$ cat config.mk
export PLATFORM = ihp-sg13g2
export DESIGN_NAME = fp_addsub_unit
export DESIGN_NICKNAME = d
export VERILOG_FILES = /design/src/rtl/fp_addsub_unit.sv
export SDC_FILE = /design/constraint.sdc
export NUM_CORES = 1
export LEC_CHECK = 0
export ABC_AREA = 1
export BUFFER_PORTS_ARGS = -buffer_cell sg13g2_buf_2
export CAP_MARGIN = 20
export CORE_ASPECT_RATIO = 1.2
export CORE_MARGIN = 24
export CORE_UTILIZATION = 25
export DETAILED_ROUTE_END_ITERATION = 6
export SLEW_MARGIN = 20
export SYNTH_ARGS = -nofsm -noshare
export SYNTH_HDL_FRONTEND = slang
export SYNTH_SLANG_ARGS = --single-unit
$ cat constraint.sdc
create_clock -name clk -period 4.6 [get_ports clk]
set_input_delay 0.92 -clock clk [delete_from_list [all_inputs] [get_ports clk]]
set_output_delay 0.92 -clock clk [all_outputs]
set_load 0.01 [all_outputs]
$ cat src/rtl/fp_addsub_unit.sv
// Multi-cycle IEEE-754 style adder/subtractor (flush-to-zero, round-to-nearest-even).
// Define FP_ADDSUB_FLAGS_EN to add the registered {invalid, overflow, underflow, inexact} flags port.
module fp_addsub_unit #(
   parameter int EXP_W = 8,
   parameter int MAN_W = 23,
   localparam int W = 1 + EXP_W + MAN_W
) (
   input  logic         clk,
   input  logic         reset_n,
   input  logic         in_valid,
   output logic         in_ready,
   input  logic [W-1:0] a,
   input  logic [W-1:0] b,
   input  logic         op,
   output logic         out_valid,
   input  logic         out_ready,
   output logic [W-1:0] result
`ifdef FP_ADDSUB_FLAGS_EN
   ,
   output logic [3:0]   flags
`endif
);

   localparam int SIG_W = MAN_W + 4;
   localparam int LZW = $clog2(SIG_W + 1);
   localparam int XW = ((EXP_W > LZW) ? EXP_W : LZW) + 2;
   localparam logic signed [XW-1:0] EXP_MAX = {{(XW-EXP_W){1'b0}}, {EXP_W{1'b1}}};
   localparam logic [W-1:0] QNAN = {1'b0, {EXP_W{1'b1}}, 1'b1, {(MAN_W-1){1'b0}}};

   typedef enum logic [2:0] {S_IDLE, S_ALIGN, S_OPERATE, S_NORMALIZE, S_ROUND, S_OUTPUT} state_t;

   function automatic logic [SIG_W-1:0] align_shift(input logic [SIG_W-1:0] v, input logic [EXP_W-1:0] d);
      logic [2*SIG_W-1:0] t;
      if ({{(32-EXP_W){1'b0}}, d} >= 32'(SIG_W - 1))
         return {{(SIG_W-1){1'b0}}, |v};
      t = {v, {SIG_W{1'b0}}} >> d;
      return {t[2*SIG_W-1:SIG_W+1], t[SIG_W] | (|t[SIG_W-1:0])};
   endfunction

   function automatic int lzc(input logic [SIG_W-1:0] v);
      int n;
      n = SIG_W;
      for (int i = 0; i < SIG_W; i++)
         if (v[i]) n = SIG_W - 1 - i;
      return n;
   endfunction

   // Returns {carry, hidden, fraction} after round-to-nearest-even on G/R/S.
   function automatic logic [MAN_W+1:0] round_rne(input logic [SIG_W-1:0] s);
      logic up;
      up = s[2] & (s[1] | s[0] | s[3]);
      return {1'b0, s[SIG_W-1:3]} + {{(MAN_W+1){1'b0}}, up};
   endfunction

   function automatic logic [W-1:0] saturate(input logic s, input logic signed [XW-1:0] e,
                                             input logic [MAN_W-1:0] f);
      if (e[XW-1] || e == '0) return {s, {(W-1){1'b0}}};
      if (e >= EXP_MAX)       return {s, {EXP_W{1'b1}}, {MAN_W{1'b0}}};
      return {s, e[EXP_W-1:0], f};
   endfunction

   state_t state;
   logic [W-1:0]           a_p0, b_p0;
   logic [EXP_W-1:0]       exp_p1;
   logic [SIG_W-1:0]       big_p1, small_p1;
   logic                   sign_p1, sub_p1, spec_p1;
   logic [W-1:0]           spec_res_p1;
   logic [SIG_W:0]         sum_p2;
   logic [SIG_W-1:0]       nsig_p3;
   logic signed [XW-1:0]   nexp_p3;
   logic                   zero_p3;
`ifdef FP_ADDSUB_FLAGS_EN
   logic                   inv_p1;
   logic [3:0]             flags_n;
`endif

   // ALIGN: classify, order by magnitude, shift the smaller significand
   logic [EXP_W-1:0] ea, eb, big_e, small_e;
   logic [MAN_W-1:0] fa, fb;
   logic             a_z, b_z, a_inf, b_inf, a_nan, b_nan, sa, sb, swap, inv_n;
   logic [MAN_W:0]   sig_a, sig_b;
   logic [SIG_W-1:0] big_n, small_n;
   logic [W-1:0]     spec_res_n;

   always_comb begin
      ea = a_p0[W-2:MAN_W];
      eb = b_p0[W-2:MAN_W];
      fa = a_p0[MAN_W-1:0];
      fb = b_p0[MAN_W-1:0];
      sa = a_p0[W-1];
      sb = b_p0[W-1];
      a_z = (ea == '0);
      b_z = (eb == '0);
      a_inf = (&ea) && (fa == '0);
      b_inf = (&eb) && (fb == '0);
      a_nan = (&ea) && (fa != '0);
      b_nan = (&eb) && (fb != '0);
      sig_a = a_z ? '0 : {1'b1, fa};
      sig_b = b_z ? '0 : {1'b1, fb};
      swap = (b_z ? '0 : b_p0[W-2:0]) > (a_z ? '0 : a_p0[W-2:0]);
      big_e = swap ? eb : ea;
      small_e = swap ? ea : eb;
      big_n = {(swap ? sig_b : sig_a), 3'b000};
      small_n = align_shift({(swap ? sig_a : sig_b), 3'b000}, big_e - small_e);
      inv_n = a_nan | b_nan | (a_inf & b_inf & (sa != sb));
      if (inv_n)      spec_res_n = QNAN;
      else if (a_inf) spec_res_n = {sa, {EXP_W{1'b1}}, {MAN_W{1'b0}}};
      else            spec_res_n = {sb, {EXP_W{1'b1}}, {MAN_W{1'b0}}};
   end

   // OPERATE / NORMALIZE
   logic [SIG_W:0]       sum_n;
   logic [SIG_W-1:0]     nsig_n;
   logic signed [XW-1:0] exp_x, nexp_n;
   int                   lz;

   always_comb begin
      sum_n = sub_p1 ? ({1'b0, big_p1} - {1'b0, small_p1}) : ({1'b0, big_p1} + {1'b0, small_p1});
      exp_x = {{(XW-EXP_W){1'b0}}, exp_p1};
      lz = lzc(sum_p2[SIG_W-1:0]);
      if (sum_p2[SIG_W]) begin
         nsig_n = {sum_p2[SIG_W:2], sum_p2[1] | sum_p2[0]};
         nexp_n = exp_x + XW'(1);
      end else begin
         nsig_n = sum_p2[SIG_W-1:0] << lz;
         nexp_n = exp_x - XW'(lz);
      end
   end

   // ROUND: rounding, renormalisation, range handling, specials
   logic [MAN_W+1:0]     rm;
   logic [MAN_W-1:0]     rfrac;
   logic signed [XW-1:0] rexp;
   logic [W-1:0]         res_n;

   always_comb begin
      rm = round_rne(nsig_p3);
      rfrac = rm[MAN_W+1] ? rm[MAN_W:1] : rm[MAN_W-1:0];
      rexp = rm[MAN_W+1] ? nexp_p3 + XW'(1) : nexp_p3;
      if (spec_p1)      res_n = spec_res_p1;
      else if (zero_p3) res_n = {(sub_p1 ? 1'b0 : sign_p1), {(W-1){1'b0}}};
      else              res_n = saturate(sign_p1, rexp, rfrac);
`ifdef FP_ADDSUB_FLAGS_EN
      flags_n = '0;
      if (spec_p1)                        flags_n = {inv_p1, 3'b000};
      else if (zero_p3)                   flags_n = '0;
      else if (rexp[XW-1] || rexp == '0)  flags_n = {2'b00, 1'b1, |nsig_p3[2:0]};
      else if (rexp >= EXP_MAX)           flags_n = 4'b0101;
      else                                flags_n = {3'b000, |nsig_p3[2:0]};
`endif
   end

   always_ff @(posedge clk or negedge reset_n) begin
      if (!reset_n) begin
         state <= S_IDLE;
         in_ready <= 1'b1;
         out_valid <= 1'b0;
         a_p0 <= '0;
         b_p0 <= '0;
         exp_p1 <= '0;
         big_p1 <= '0;
         small_p1 <= '0;
         sign_p1 <= 1'b0;
         sub_p1 <= 1'b0;
         spec_p1 <= 1'b0;
         spec_res_p1 <= '0;
         sum_p2 <= '0;
         nsig_p3 <= '0;
         nexp_p3 <= '0;
         zero_p3 <= 1'b0;
         result <= '0;
`ifdef FP_ADDSUB_FLAGS_EN
         inv_p1 <= 1'b0;
         flags <= '0;
`endif
      end else begin
         case (state)
            S_IDLE: if (in_valid) begin
               a_p0 <= a;
               b_p0 <= {b[W-1] ^ op, b[W-2:0]};
               in_ready <= 1'b0;
               state <= S_ALIGN;
            end
            S_ALIGN: begin
               exp_p1 <= big_e;
               big_p1 <= big_n;
               small_p1 <= small_n;
               sign_p1 <= swap ? sb : sa;
               sub_p1 <= (sa != sb);
               spec_p1 <= inv_n | a_inf | b_inf;
               spec_res_p1 <= spec_res_n;
`ifdef FP_ADDSUB_FLAGS_EN
               inv_p1 <= inv_n;
`endif
               state <= S_OPERATE;
            end
            S_OPERATE: begin
               sum_p2 <= sum_n;
               state <= S_NORMALIZE;
            end
            S_NORMALIZE: begin
               nsig_p3 <= nsig_n;
               nexp_p3 <= nexp_n;
               zero_p3 <= (sum_p2 == '0);
               state <= S_ROUND;
            end
            S_ROUND: begin
               result <= res_n;
`ifdef FP_ADDSUB_FLAGS_EN
               flags <= flags_n;
`endif
               out_valid <= 1'b1;
               state <= S_OUTPUT;
            end
            S_OUTPUT: if (out_ready) begin
               out_valid <= 1'b0;
               in_ready <= 1'b1;
               state <= S_IDLE;
            end
            default: begin
               out_valid <= 1'b0;
               in_ready <= 1'b1;
               state <= S_IDLE;
            end
         endcase
      end
   end

endmodule

# Word level (Yosys, flattened, before mapping)
# Index checks and enable logic that the tools add are counted.
# word_totals
latch_bits,0
reg_bits,261
input_bits,69
rom_bits,0
ram_bits,0
n_memories,0
# classes
multipliers,0
shift,2
div,0
order_cmp,3
add_sub_neg,7
reduce_logical,24
eq_ne,8
mux,68
bitwise,14
# ops
operator,count
2-to-1 mux 32 bit,34
2-to-1 mux 24 bit,4
2-to-1 mux 27 bit,3
2-to-1 mux 31 bit,2
right shift 54 x 8 -> 54 bit,1
logical NOT 23 bit,2
nonzero test 23 bit,2
<< shifter 27 x 32 -> 27 bit,1
greater-than comparator 31 bit,1
adder 27 x 27 -> 28 bit,1
logical NOT 28 bit,1
2-to-1 mux 28 bit,1
subtractor 27 x 27 -> 28 bit,1
OR reduction 27 bit,1
adder 24 x 1 -> 25 bit,1
OR reduction 24 bit,1
2-to-1 mux 23 bit,1
2-to-1 mux 10 bit,2
one-hot mux 3 bit (6 select lines),1
logical NOT 8 bit,2
2-to-1 mux 8 bit,2
AND reduction 8 bit,2
2-to-1 mux 1 bit,14
"adder 10 x 2 -> 10 bit, second input constant",1
other kinds (23),44

# Logic depth before layout (Yosys ltp)
# Gate-level depths: netlist of run 1.
# depth
word_depth,29
mapped_depth,45
mapped_depth_nobuf,42

# Worst setup path after synthesis of run 1
# No wires, ideal clock.
# synth_path
kind,flip-flop to flip-flop
start,register nsig_p3[2]
end,register result[21]
required_time_ns,4.472
t_arrival_ns,3.002
setup_time_ns,0.128
path_stages_with_launch,41
period_less_slack_ns,3.131
path_slack_ns,1.469
cell_sequence,dfrbpq_1 -> nand2_2 -> nor2_2 -> inv_4 -> nor2_2 -> nand2_2 -> nor2_2 -> nand2_2 -> nor2_2 -> nand2_2 -> nor2_2 -> nand2_2 -> nor2_2 -> nand2_2 -> nor2_2 -> nand2_2 -> nor2_2 -> nand2_2 -> [5 not listed] -> nand4_1 -> nand2b_2 -> nor2_2 -> inv_4 -> nor2_2 -> inv_2 -> nor2_2 -> nand2_2 -> nor2_2 -> nand2_2 -> nor2_2 -> xnor2_1 -> nor3_1 -> nand2_1 -> nor2_2 -> buf_8 -> nand3_1 -> o21ai_1
# synth_between
elab_chain_cells,12
word_cells_on_any_way,19
# synth_lines
item,line_no,rtl
from (decl),69,logic [SIG_W-1:0] nsig_p3;
from (signal assigned),202,nsig_p3 <= nsig_n;
AND 1 bit *,51,up = s[2] & (s[1] | s[0] | s[3]);
adder 24 x 1 -> 25 bit *,52,"return {1'b0, s[SIG_W-1:3]} + {{(MAN_W+1){1'b0}}, up};"
2-to-1 mux 10 bit,139,rexp = rm[MAN_W+1] ? nexp_p3 + XW'(1) : nexp_p3;
>= comparator 10 x 9 -> 1 bit,58,"if (e >= EXP_MAX) return {s, {EXP_W{1'b1}}, {MAN_W{1'b0}}};"
2-to-1 mux 1 bit (2 in series),58,
2-to-1 mux 1 bit,141,"else if (zero_p3) res_n = {(sub_p1 ? 1'b0 : sign_p1), {(W-1){1'b0}}};"
2-to-1 mux 1 bit,140,if (spec_p1) res_n = spec_res_p1;
2-to-1 mux 32 bit,59,"return {s, e[EXP_W-1:0], f};"
2-to-1 mux 32 bit *,58,
2-to-1 mux 32 bit *,141,
2-to-1 mux 32 bit *,140,
to (signal assigned),208,result <= res_n;
to (decl),17,output logic [W-1:0] result
# Mark *: on every way between the ends. The rest lies on a longest branch, timed or not. The select of a mux whose other input is x is not followed.
# A chain may end at the register's enable or synchronous reset.

# Worst setup path after layout of run 1
# layout_path
start,register b_p0[27]
end,register small_p1[0]
# layout_between
elab_chain_cells,9
word_cells_on_any_way,16
# layout_lines
item,line_no,rtl
from (decl),63,"logic [W-1:0] a_p0, b_p0;"
from (signal assigned),180,"b_p0 <= {b[W-1] ^ op, b[W-2:0]};"
logical NOT 8 bit,93,b_z = (eb == '0);
2-to-1 mux 31 bit,100,swap = (b_z ? '0 : b_p0[W-2:0]) > (a_z ? '0 : a_p0[W-2:0]);
greater-than comparator 31 bit,100,
"2-to-1 mux 8 bit, on equally long branches","101, 102",
subtractor 8 bit,104,"small_n = align_shift({(swap ? sig_a : sig_b), 3'b000}, big_e - small_e);"
right shift 54 x 8 -> 54 bit,36,"t = {v, {SIG_W{1'b0}}} >> d;"
OR reduction 27 bit,37,"return {t[2*SIG_W-1:SIG_W+1], t[SIG_W] | (|t[SIG_W-1:0])};"
OR 1 bit,37,
2-to-1 mux 27 bit *,36,
to (signal assigned),187,small_p1 <= small_n;
to (decl),65,"logic [SIG_W-1:0] big_p1, small_p1;"
# Marked as above.

==> impl_metrics.csv, run 1 <==
group,metric,value,unit
status,outcome,"complete, no violations",
cts,clk_latency,0.27,ns
cts,clock-root-buffer,"buf_16",
cts,cts.path.max_buffers,3,
drt,drtIter0Drc,997,
drt,post_drt_wl_per_cell,25.08,um
timing,setup_viol,0,
timing,finalHoldViolations,0,
timing,holdWs,0.2816,ns
floorplanning,io_pins,103,
floorplanning,die_y,428.9,um
timing,rsz0062_at_grt,"no",
yosys,synthCells,2527,
yosys,yosys_warnings,1,
setup_path,path_common_cell,"nand2_1",
setup_path,critPathSlowestCell,"dfrbpq_1",
drt,ant_nets,0,
yosys,yosys-top-cells-area,"dfrbpq_1 38%, nand2_1 13%, o21ai_1 9.9%",
cells_and_area,syn_to_final_growth,9.310,%
yosys,synth.most_common_cell,"nand2_1",
hold_path,hold_path_class,"reg2reg",
floorplanning,taps,0,
grt,grt_util_all_layers,0.05539,
floorplanning,core-area,119900,sq um
yosys,syn_nets,2596,
placement,place_congestion,0.4929,
grt,grt_pass1_vias,16300,
cells_and_area,fin_nets,2765,
cts,clk_pin_slew,0.03,ns
placement,hpwl,56350,um
timing,slew_violations,0,
setup_path,required,4.75,ns
grt,use_metal4,0.001824,
timing,drv_fanout,0,
yosys,seq_area_frac_synth,0.3760,
floorplanning,start_util,0.2520,
yosys,yosys.area.top_type,"dfrbpq_1",
setup_path,path_max_fanout,8,
setup_path,max_stage_delay,0.20,ns
cts,htree_levels,3,
grt,antenna_found_initial,0,
grt,grt_max_degree,9,
timing,tightest_slew,0.6716,ns
timing,worst_slack,0.5241,ns
cts,postCtsSetupRepairBufs,0,
timing,fmax,0.2453,GHz
placement,portBuffers,102,
drt,vias_per_cell,6.157,
grt,gr-usage-metal3,0.09058,
yosys,yosysUniqueCellTypes,31,
placement,pre_cts_slack,0.3807,ns
yosys,synth_ff_type,"dfrbpq_1",
grt,overflow,0,
yosys,syn_avg_cell_area,11.96,sq um
setup_path,critical_path_class,"reg2reg",
cells_and_area,antenna_cells,0,
cells_and_area,drive_above_1_share,0.06897,
grt,grt_most_used_layer,"Metal2",
yosys,ys_seq_elements,232,
drt,dr.pass1.iters,5,
yosys,syn_area,30230,sq um
timing,slew_headroom,0.7321,
cells_and_area,layout.cells.non_filler,2697,
setup_path,critical_path_arrival,4.22,ns
timing,finClkSkew,0.01170,ns
timing,setup_tns,0,ns
drt,drc,0,
cts,cts_buffers,38,
placement,placed_cells,2656,
setup_path,cp-end-kind,"flip-flop",
drt,routed_wl,67650,um
timing,period_share,0.8861,
setup_path,start_kind,"flip-flop",
cts,cts_tree,"built",
drt,vias,16610,
floorplanning,row_count,100,
cts,cts_hold_buf,0,
floorplanning,die_x,365.4,um
timing,finalCriticalPeriod,4.076,ns
grt,grt_first_pass_wirelength,104800,um
run,maxCapViolations,0,
yosys,yosys-top-cells-count,"529 x nand2_1, 331 x o21ai_1, 303 x inv_1",
grt,grt_util_metal2,0.1332,
cts,cts.sinks,232,
yosys,synth.top_cell.area_share,0.3760,
floorplanning,die_area,156700,sq um
==> sequential cells by signal, summed over array words and instances (netlist names), 8 cells and up <==
| signal | count |
|---|---|
| nsig_p3 | 27 |
| big_p1 | 24 |
| exp_p1 | 8 |
| result | 32 |
| sum_p2 | 28 |
| b_p0 | 32 |
| a_p0 | 32 |
| nexp_p3 | 10 |
| small_p1 | 27 |
==> cells by family after synthesis <==
group / after synthesis / share of synthesized area
xor+xnor: 51 / 0.02449
simple gates: 1166 / 0.3076
flops: 232 / 0.3760
buf+inv: 484 / 0.1043
mux: 10 / 0.006003
compound gates: 584 / 0.1816
==> layout by cell type, fill, tap and decap left out, types with 3 or more instances in the layout <==
cell type	synthesis	final
a21o_1	15	15
a21oi_1	181	181
a221oi_1	9	9
a22oi_1	47	47
and2_1	9	9
and3_1	4	4
buf_1	152	201
buf_16	0	41
buf_2	12	104
dfrbpq_1	232	232
inv_1	303	303
inv_2	3	3
mux2_1	10	10
nand2_1	529	528
nand2_2	14	15
nand2b_1	33	33
nand3_1	208	208
nand3b_1	7	7
nand4_1	17	17
nor2_1	267	265
nor2_2	17	19
nor2b_1	12	12
nor3_1	31	31
nor4_1	17	17
o21ai_1	331	331
xnor2_1	39	39
xor2_1	12	12
==> layer usage <==
metal   wire [um]  vias up
Metal1          -     8720
Metal2      34260     7439
Metal3      30200      442
Metal4       3188        4
Metal5          5        -
==> what timing repair did <==
action | 4_1_cts | 5_1_grt
gates resized for setup | 0 | 4
hold endpoints to repair | 0 | 0
endpoints found under the setup margin | 0 | 1
==> stage by stage <==
step           instance area [sq um]  utilization
6_report                       33040       0.2755
5_1_grt                        33040       0.2755
3_5_place_dp                   31170       0.2599
4_1_cts                        33030       0.2754
2_1_floorplan                  30230            -
3_3_place_gp                   31170       0.2599
==> worst paths after layout <==
path / cells after the start / endpoint / slack, ns / start
max: 42 / small_p1[0]$_DFFE_PN0P_ / 0.52 / b_p0[27]$_DFFE_PN0P_
min: 1 / spec_res_p1[30]$_DFFE_PN0P_ / 0.28 / spec_res_p1[30]$_DFFE_PN0P_
max reg2reg: 42 / small_p1[0]$_DFFE_PN0P_ / 0.52 / b_p0[27]$_DFFE_PN0P_
min reg2reg: 1 / spec_res_p1[30]$_DFFE_PN0P_ / 0.28 / spec_res_p1[30]$_DFFE_PN0P_
max in group asynchronous: 5 / spec_res_p1[22]$_DFFE_PN0P_ / 2.55 / reset_n
min in group asynchronous: 1 / sum_p2[8]$_DFFE_PN0P_ / 0.99 / reset_n
==> worst max-delay path: cells and delay by family (launching register included) <==
kind,cells,cell delay (ns)
and+or+nand+nor,38,3.14
buffers and inverters,4,0.64
DFF,1,0.20
==> cell type report <==
| class | count | area (sq um) |
|---|---|---|
| clock buffer | 41 | 1860 |
| sequential | 232 | 11370 |
| multi-input combinational | 1811 | 15720 |
| timing repair buffer | 305 | 2402 |
| fill | 8424 | 86890 |
| inverter | 308 | 1693 |
Power of run 1 is not shown: default switching activity piles up to over one toggle a cycle in this logic, so the estimate is an artifact.
==> inputs of run 2 (changes only) <==
==> constraint.sdc (replaced) <==
create_clock -name clk -period 4.6 [get_ports clk]
set_input_delay 0.23 -clock clk [delete_from_list [all_inputs] [get_ports clk]]
set_output_delay 0.23 -clock clk [all_outputs]
set_load 0.01 [all_outputs]
==> run 2 against run 1 <==
Against the previous run: clock-buffer cell count stayed put; first-iteration DRC count down 7.0%; cell count grew 0.22%; global-route usage hardly changed; die area did not move; via count rose by 0.26%; routed wire length fell by 0.37%; sequential share of layout area barely moved; design area rose by 0.13%; fmax is 0.58% lower; clock skew rose by 0.0094 ns; setup slack lost 0.024 ns; highest routed layer unchanged.
==> impl_metrics.csv, run 2 (same netlist as run 1, synthesis figures left out) <==
group,metric,value,unit
timing,rsz0062_at_grt,"no",
setup_path,path_max_fanout,8,
timing,finClkSkew,0.02109,ns
grt,antenna_found_initial,0,
grt,grt_pass1_vias,16180,
floorplanning,die_x,365.4,um
drt,vias_per_cell,6.159,
cts,cts_buffers,38,
timing,setup_tns,0,ns
setup_path,path_common_cell,"nand2_1",
cts,clk_latency,0.27,ns
placement,portBuffers,102,
timing,slew_violations,0,
setup_path,crit_family,"simple AND/OR/NAND/NOR gates",
cells_and_area,drive_above_1_share,0.06881,
cells_and_area,syn_to_final_growth,9.454,%
setup_path,critical_path_class,"reg2reg",
cells_and_area,layout_common_cells,"528 x nand2_1, 331 x o21ai_1, 303 x inv_1",
timing,slew_headroom,0.7774,
floorplanning,row_count,100,
grt,grt_max_degree,9,
timing,tightest_slew,0.5582,ns
floorplanning,start_util,0.2520,
drt,routed_wl,67400,um
cts,htree_levels,3,
placement,place_congestion,0.4936,
cells_and_area,fin_area,33090,sq um
status,outcome,"complete, no violations",
grt,overflow,0,
setup_path,required,4.74,ns
run,maxCapViolations,0,
cts,cts_hold_buf,0,
timing,finalHoldViolations,0,
cells_and_area,fillers,8390,
floorplanning,core-area,119900,sq um
timing,setup_viol,0,
setup_path,max_stage_delay,0.24,ns
floorplanning,taps,0,
setup_path,critPathSlowestCell,"nor4_1",
drt,drtIter0Drc,927,
drt,ant_nets,0,
cts,clk_pin_slew,0.03,ns
floorplanning,die_y,428.9,um
placement,placed_area,31210,sq um
cells_and_area,layout_top_registers,"a_p0: 32 flops, b_p0: 32 flops, result: 32 flops",
cells_and_area,regArea,11370,sq um
timing,holdWs,0.1332,ns
timing,period_share,0.8913,
timing,finalCriticalPeriod,4.100,ns
cts,cts_tree,"built",
setup_path,start_kind,"flip-flop",
setup_path,cp-end-kind,"flip-flop",
timing,drv_fanout,0,
drt,dr.pass1.iters,5,
timing,fmax,0.2439,GHz
cts,clock-root-buffer,"buf_16",
drt,post_drt_wl_per_cell,24.94,um
cells_and_area,fin_nets,2771,
setup_path,critical_path_arrival,4.24,ns
grt,grt_util_all_layers,0.05534,
cts,cts.path.max_buffers,3,
floorplanning,die_area,156700,sq um
setup_path,worst-path-buf-inv,5,
cells_and_area,final_common_cell,"nand2_1",
cells_and_area,multi_input_area,15720,sq um
drt,vias,16650,
grt,grt_first_pass_wirelength,104600,um
cts,cts.sinks,232,
placement,hpwl,56210,um
floorplanning,io_pins,103,
cells_and_area,antenna_cells,0,
hold_path,hold_path_class,"in2reg",
drt,drc,0,
-- run 2: cell type report --
type | count | area share
Clock buffer | 41 | 0.05621
Inverter | 308 | 0.05117
Multi-Input combinational cell | 1811 | 0.4752
Timing Repair Buffer | 311 | 0.07392
Sequential cell | 232 | 0.3435
-- run 2: per-stage QoR --
stage / instances / setup slack, ns / utilization
2_1_floorplan: 2527 / 1.469 / -
3_3_place_gp: 2661 / 0.4799 / 0.2602
3_5_place_dp: 2661 / 0.3239 / 0.2602
4_1_cts: 2702 / 0.2581 / 0.2757
5_1_grt: 2703 / 0.03659 / 0.2759
6_report: 2703 / 0.5001 / 0.2759
-- run 2: worst reg2reg max path: cells and delay by family (launching register included) --
family | cells | stage delay, ns
compound gates | 1 | 0.13
buf+inv | 5 | 0.84
flops | 1 | 0.20
simple gates | 32 | 2.81
-- run 2: worst paths after layout --
kind / start / endpoint / slack, ns / depth (start not counted)
hold / removal: b[9] / b_p0[9]$_DFFE_PN0P_ / 0.13 / 3
setup / recovery: b_p0[27]$_DFFE_PN0P_ / small_p1[0]$_DFFE_PN0P_ / 0.50 / 38
max in group asynchronous: reset_n / exp_p1[3]$_DFFE_PN0P_ / 3.12 / 6
hold reg to reg: spec_res_p1[30]$_DFFE_PN0P_ / spec_res_p1[30]$_DFFE_PN0P_ / 0.28 / 1
setup reg to reg: b_p0[27]$_DFFE_PN0P_ / small_p1[0]$_DFFE_PN0P_ / 0.50 / 38
min in group asynchronous: reset_n / big_p1[15]$_DFFE_PN0P_ / 0.26 / 1
-- run 2: what timing repair did --
| item | CTS | global route |
|---|---|---|
| setup endpoints to repair | 0 | 17 |
| gates resized for setup | 0 | 4 |
| setup buffers | 0 | 1 |
-- run 2: metal layers --
| metal | share of wire | vias to the layer above | routed length, um | track usage |
|---|---|---|---|---|
| Metal1 | - | 8745 | - | - |
| Metal2 | 0.51 | 7423 | 34490 | 0.1350 |
| Metal4 | 0.044 | 5 | 2948 | 0.0008045 |
| Metal5 | 0.00016 | - | 11 | 0 |
| Metal3 | 0.44 | 476 | 29950 | 0.08972 |
Power of run 2 is left out for the same reason.
==> inputs of run 3 (changes only) <==
Settings changed: CTS_BUF_LIST from default to sg13g2_buf_4.
==> run 3 against run 2 <==
Against the previous run: clock-buffer cell count grew 16; setup slack lost 0.0042 ns; critical endpoint unchanged; sequential cell count is the same; core utilization grew 0.15 points; cell count grew 3.9%.
==> impl_metrics.csv, run 3 (same netlist as run 1, synthesis figures left out) <==
group,metric,value,unit
grt,grt_pass1_vias,16520,
drt,dr.pass1.iters,5,
drt,vias_per_cell,6.040,
setup_path,critical_path_class,"reg2reg",
hold_path,hold_path_class,"in2reg",
timing,holdWs,0.04317,ns
timing,drv_fanout,0,
cts,clk_latency,0.44,ns
setup_path,max_stage_delay,0.24,ns
cells_and_area,antenna_cells,0,
cells_and_area,drive_above_1_share,0.07621,
grt,grt_max_degree,9,
cells_and_area,layout_top_registers,"a_p0: 32 flops, b_p0: 32 flops, result: 32 flops",
floorplanning,core-area,119900,sq um
grt,antenna_found_initial,0,
cts,clk_pin_slew,0.06,ns
grt,grt_first_pass_wirelength,106100,um
cts,cts_tree,"built",
cells_and_area,fin_nets,2848,
status,outcome,"complete, no violations",
floorplanning,taps,0,
run,maxCapViolations,0,
hold_path,hold_depth,4,
setup_path,worst-path-buf-inv,5,
setup_path,start_kind,"flip-flop",
cts,cts.path.max_buffers,3,
setup_path,cp-end-kind,"flip-flop",
cts,clock-root-buffer,"buf_4",
placement,portBuffers,102,
cells_and_area,layout.cells.non_filler,2808,
floorplanning,die_y,428.9,um
timing,finalCriticalPeriod,4.104,ns
setup_path,path_max_fanout,8,
setup_path,rr_worst_depth,38,
drt,post_drt_wl_per_cell,24.29,um
drt,drtIter0Drc,949,
hold_path,min-delay-start,"out_ready",
cells_and_area,syn_to_final_growth,10.04,%
setup_path,required,4.90,ns
cts,cts_buffers,51,
floorplanning,die_x,365.4,um
hold_path,min_delay_worst_endpoint,"state[2]$_DFFE_PN0P_",
timing,finalHoldViolations,0,
timing,slew_headroom,0.7802,
floorplanning,start_util,0.2520,
floorplanning,io_pins,103,
cells_and_area,final_common_cell,"nand2_1",
drt,routed_wl,68200,um
setup_path,critPathSlowestCell,"nor4_1",
placement,placed_cells,2661,
grt,grt_util_all_layers,0.05602,
placement,place_congestion,0.4936,
setup_path,crit_family,"simple AND/OR/NAND/NOR gates",
timing,rsz0062_at_grt,"no",
setup_path,r2r_end,"small_p1[0]$_DFFE_PN0P_",
timing,setup_tns,0,ns
timing,period_share,0.8922,
setup_path,path_common_cell,"nand2_1",
setup_path,rrSetupSlack,0.50,ns
setup_path,critical_path_arrival,4.41,ns
grt,overflow,0,
timing,setup_viol,0,
cts,cts.sinks,232,
timing,slew_violations,0,
placement,hpwl,56210,um
floorplanning,row_count,100,
setup_path,r2r_start,"b_p0[27]$_DFFE_PN0P_",
timing,finClkSkew,0.02891,ns
cts,htree_levels,3,
timing,fmax,0.2437,GHz
floorplanning,die_area,156700,sq um
drt,vias,16960,
drt,ant_nets,0,
timing,tightest_slew,0.5512,ns
cells_and_area,layout_common_cells,"528 x nand2_1, 331 x o21ai_1, 317 x inv_1",
drt,drc,0,
## run 3: through the flow
step	utilization	area (sq um)	worst slack, ns
floorplan	-	30230	1.469
global placement	0.2602	31210	0.4799
detailed placement	0.2602	31210	0.3239
CTS	0.2771	33230	0.2748
global route	0.2773	33260	0.07210
finish	0.2773	33260	0.4959
## run 3: how the worst max path moves through the flow
| stage | start | to | slack (ns) | cells past startpoint |
|---|---|---|---|---|
| 3_5_place_dp | b_p0[27]$_DFFE_PN0P_ | small_p1[0]$_DFFE_PN0P_ | 0.32 | 38 |
| 6_report | b_p0[27]$_DFFE_PN0P_ | small_p1[0]$_DFFE_PN0P_ | 0.50 | 38 |
| 2_1_floorplan | nsig_p3[2]$_DFFE_PN0P_ | result[21]$_DFFE_PN0P_ | 1.47 | 40 |
| 4_1_cts | b_p0[27]$_DFFE_PN0P_ | small_p1[0]$_DFFE_PN0P_ | 0.27 | 38 |
| 3_3_place_gp | b_p0[27]$_DFFE_PN0P_ | small_p1[0]$_DFFE_PN0P_ | 0.48 | 38 |
| 5_1_grt | a_p0[30]$_DFFE_PN0P_ | small_p1[0]$_DFFE_PN0P_ | 0.07 | 42 |
## run 3: repair_timing
item                                    in CTS  in global routing
endpoints found under the setup margin       0                  5
setup buffers                                0                  2
hold endpoints to repair                    63                  0
hold buffers                                63                  0
gates resized for setup                      0                  4
## run 3: metal layers
metal / vias up / track usage / routed length (um)
Metal1: 8921 / - / -
Metal3: 477 / 0.09000 / 29840
Metal2: 7550 / 0.1377 / 35410
Metal5: - / 0 / 34
Metal4: 11 / 0.0008581 / 2920
## run 3: final cells by class
| cell class | instances | area (sq um) |
|---|---|---|
| Inverter | 308 | 1693 |
| Sequential cell | 232 | 11370 |
| Clock inverter | 25 | 170.6 |
| Fill cell | 8436 | 86670 |
| Multi-Input combinational cell | 1811 | 15720 |
| Clock buffer | 57 | 827.4 |
| Timing Repair Buffer | 375 | 3484 |
## run 3: tightest hold or removal path: stages
cell,delay [ns]
buf_2,0.06
nor4_1,0.06
inv_1,0.05
nand2b_1,0.05
Power of run 3 is left out for the same reason.
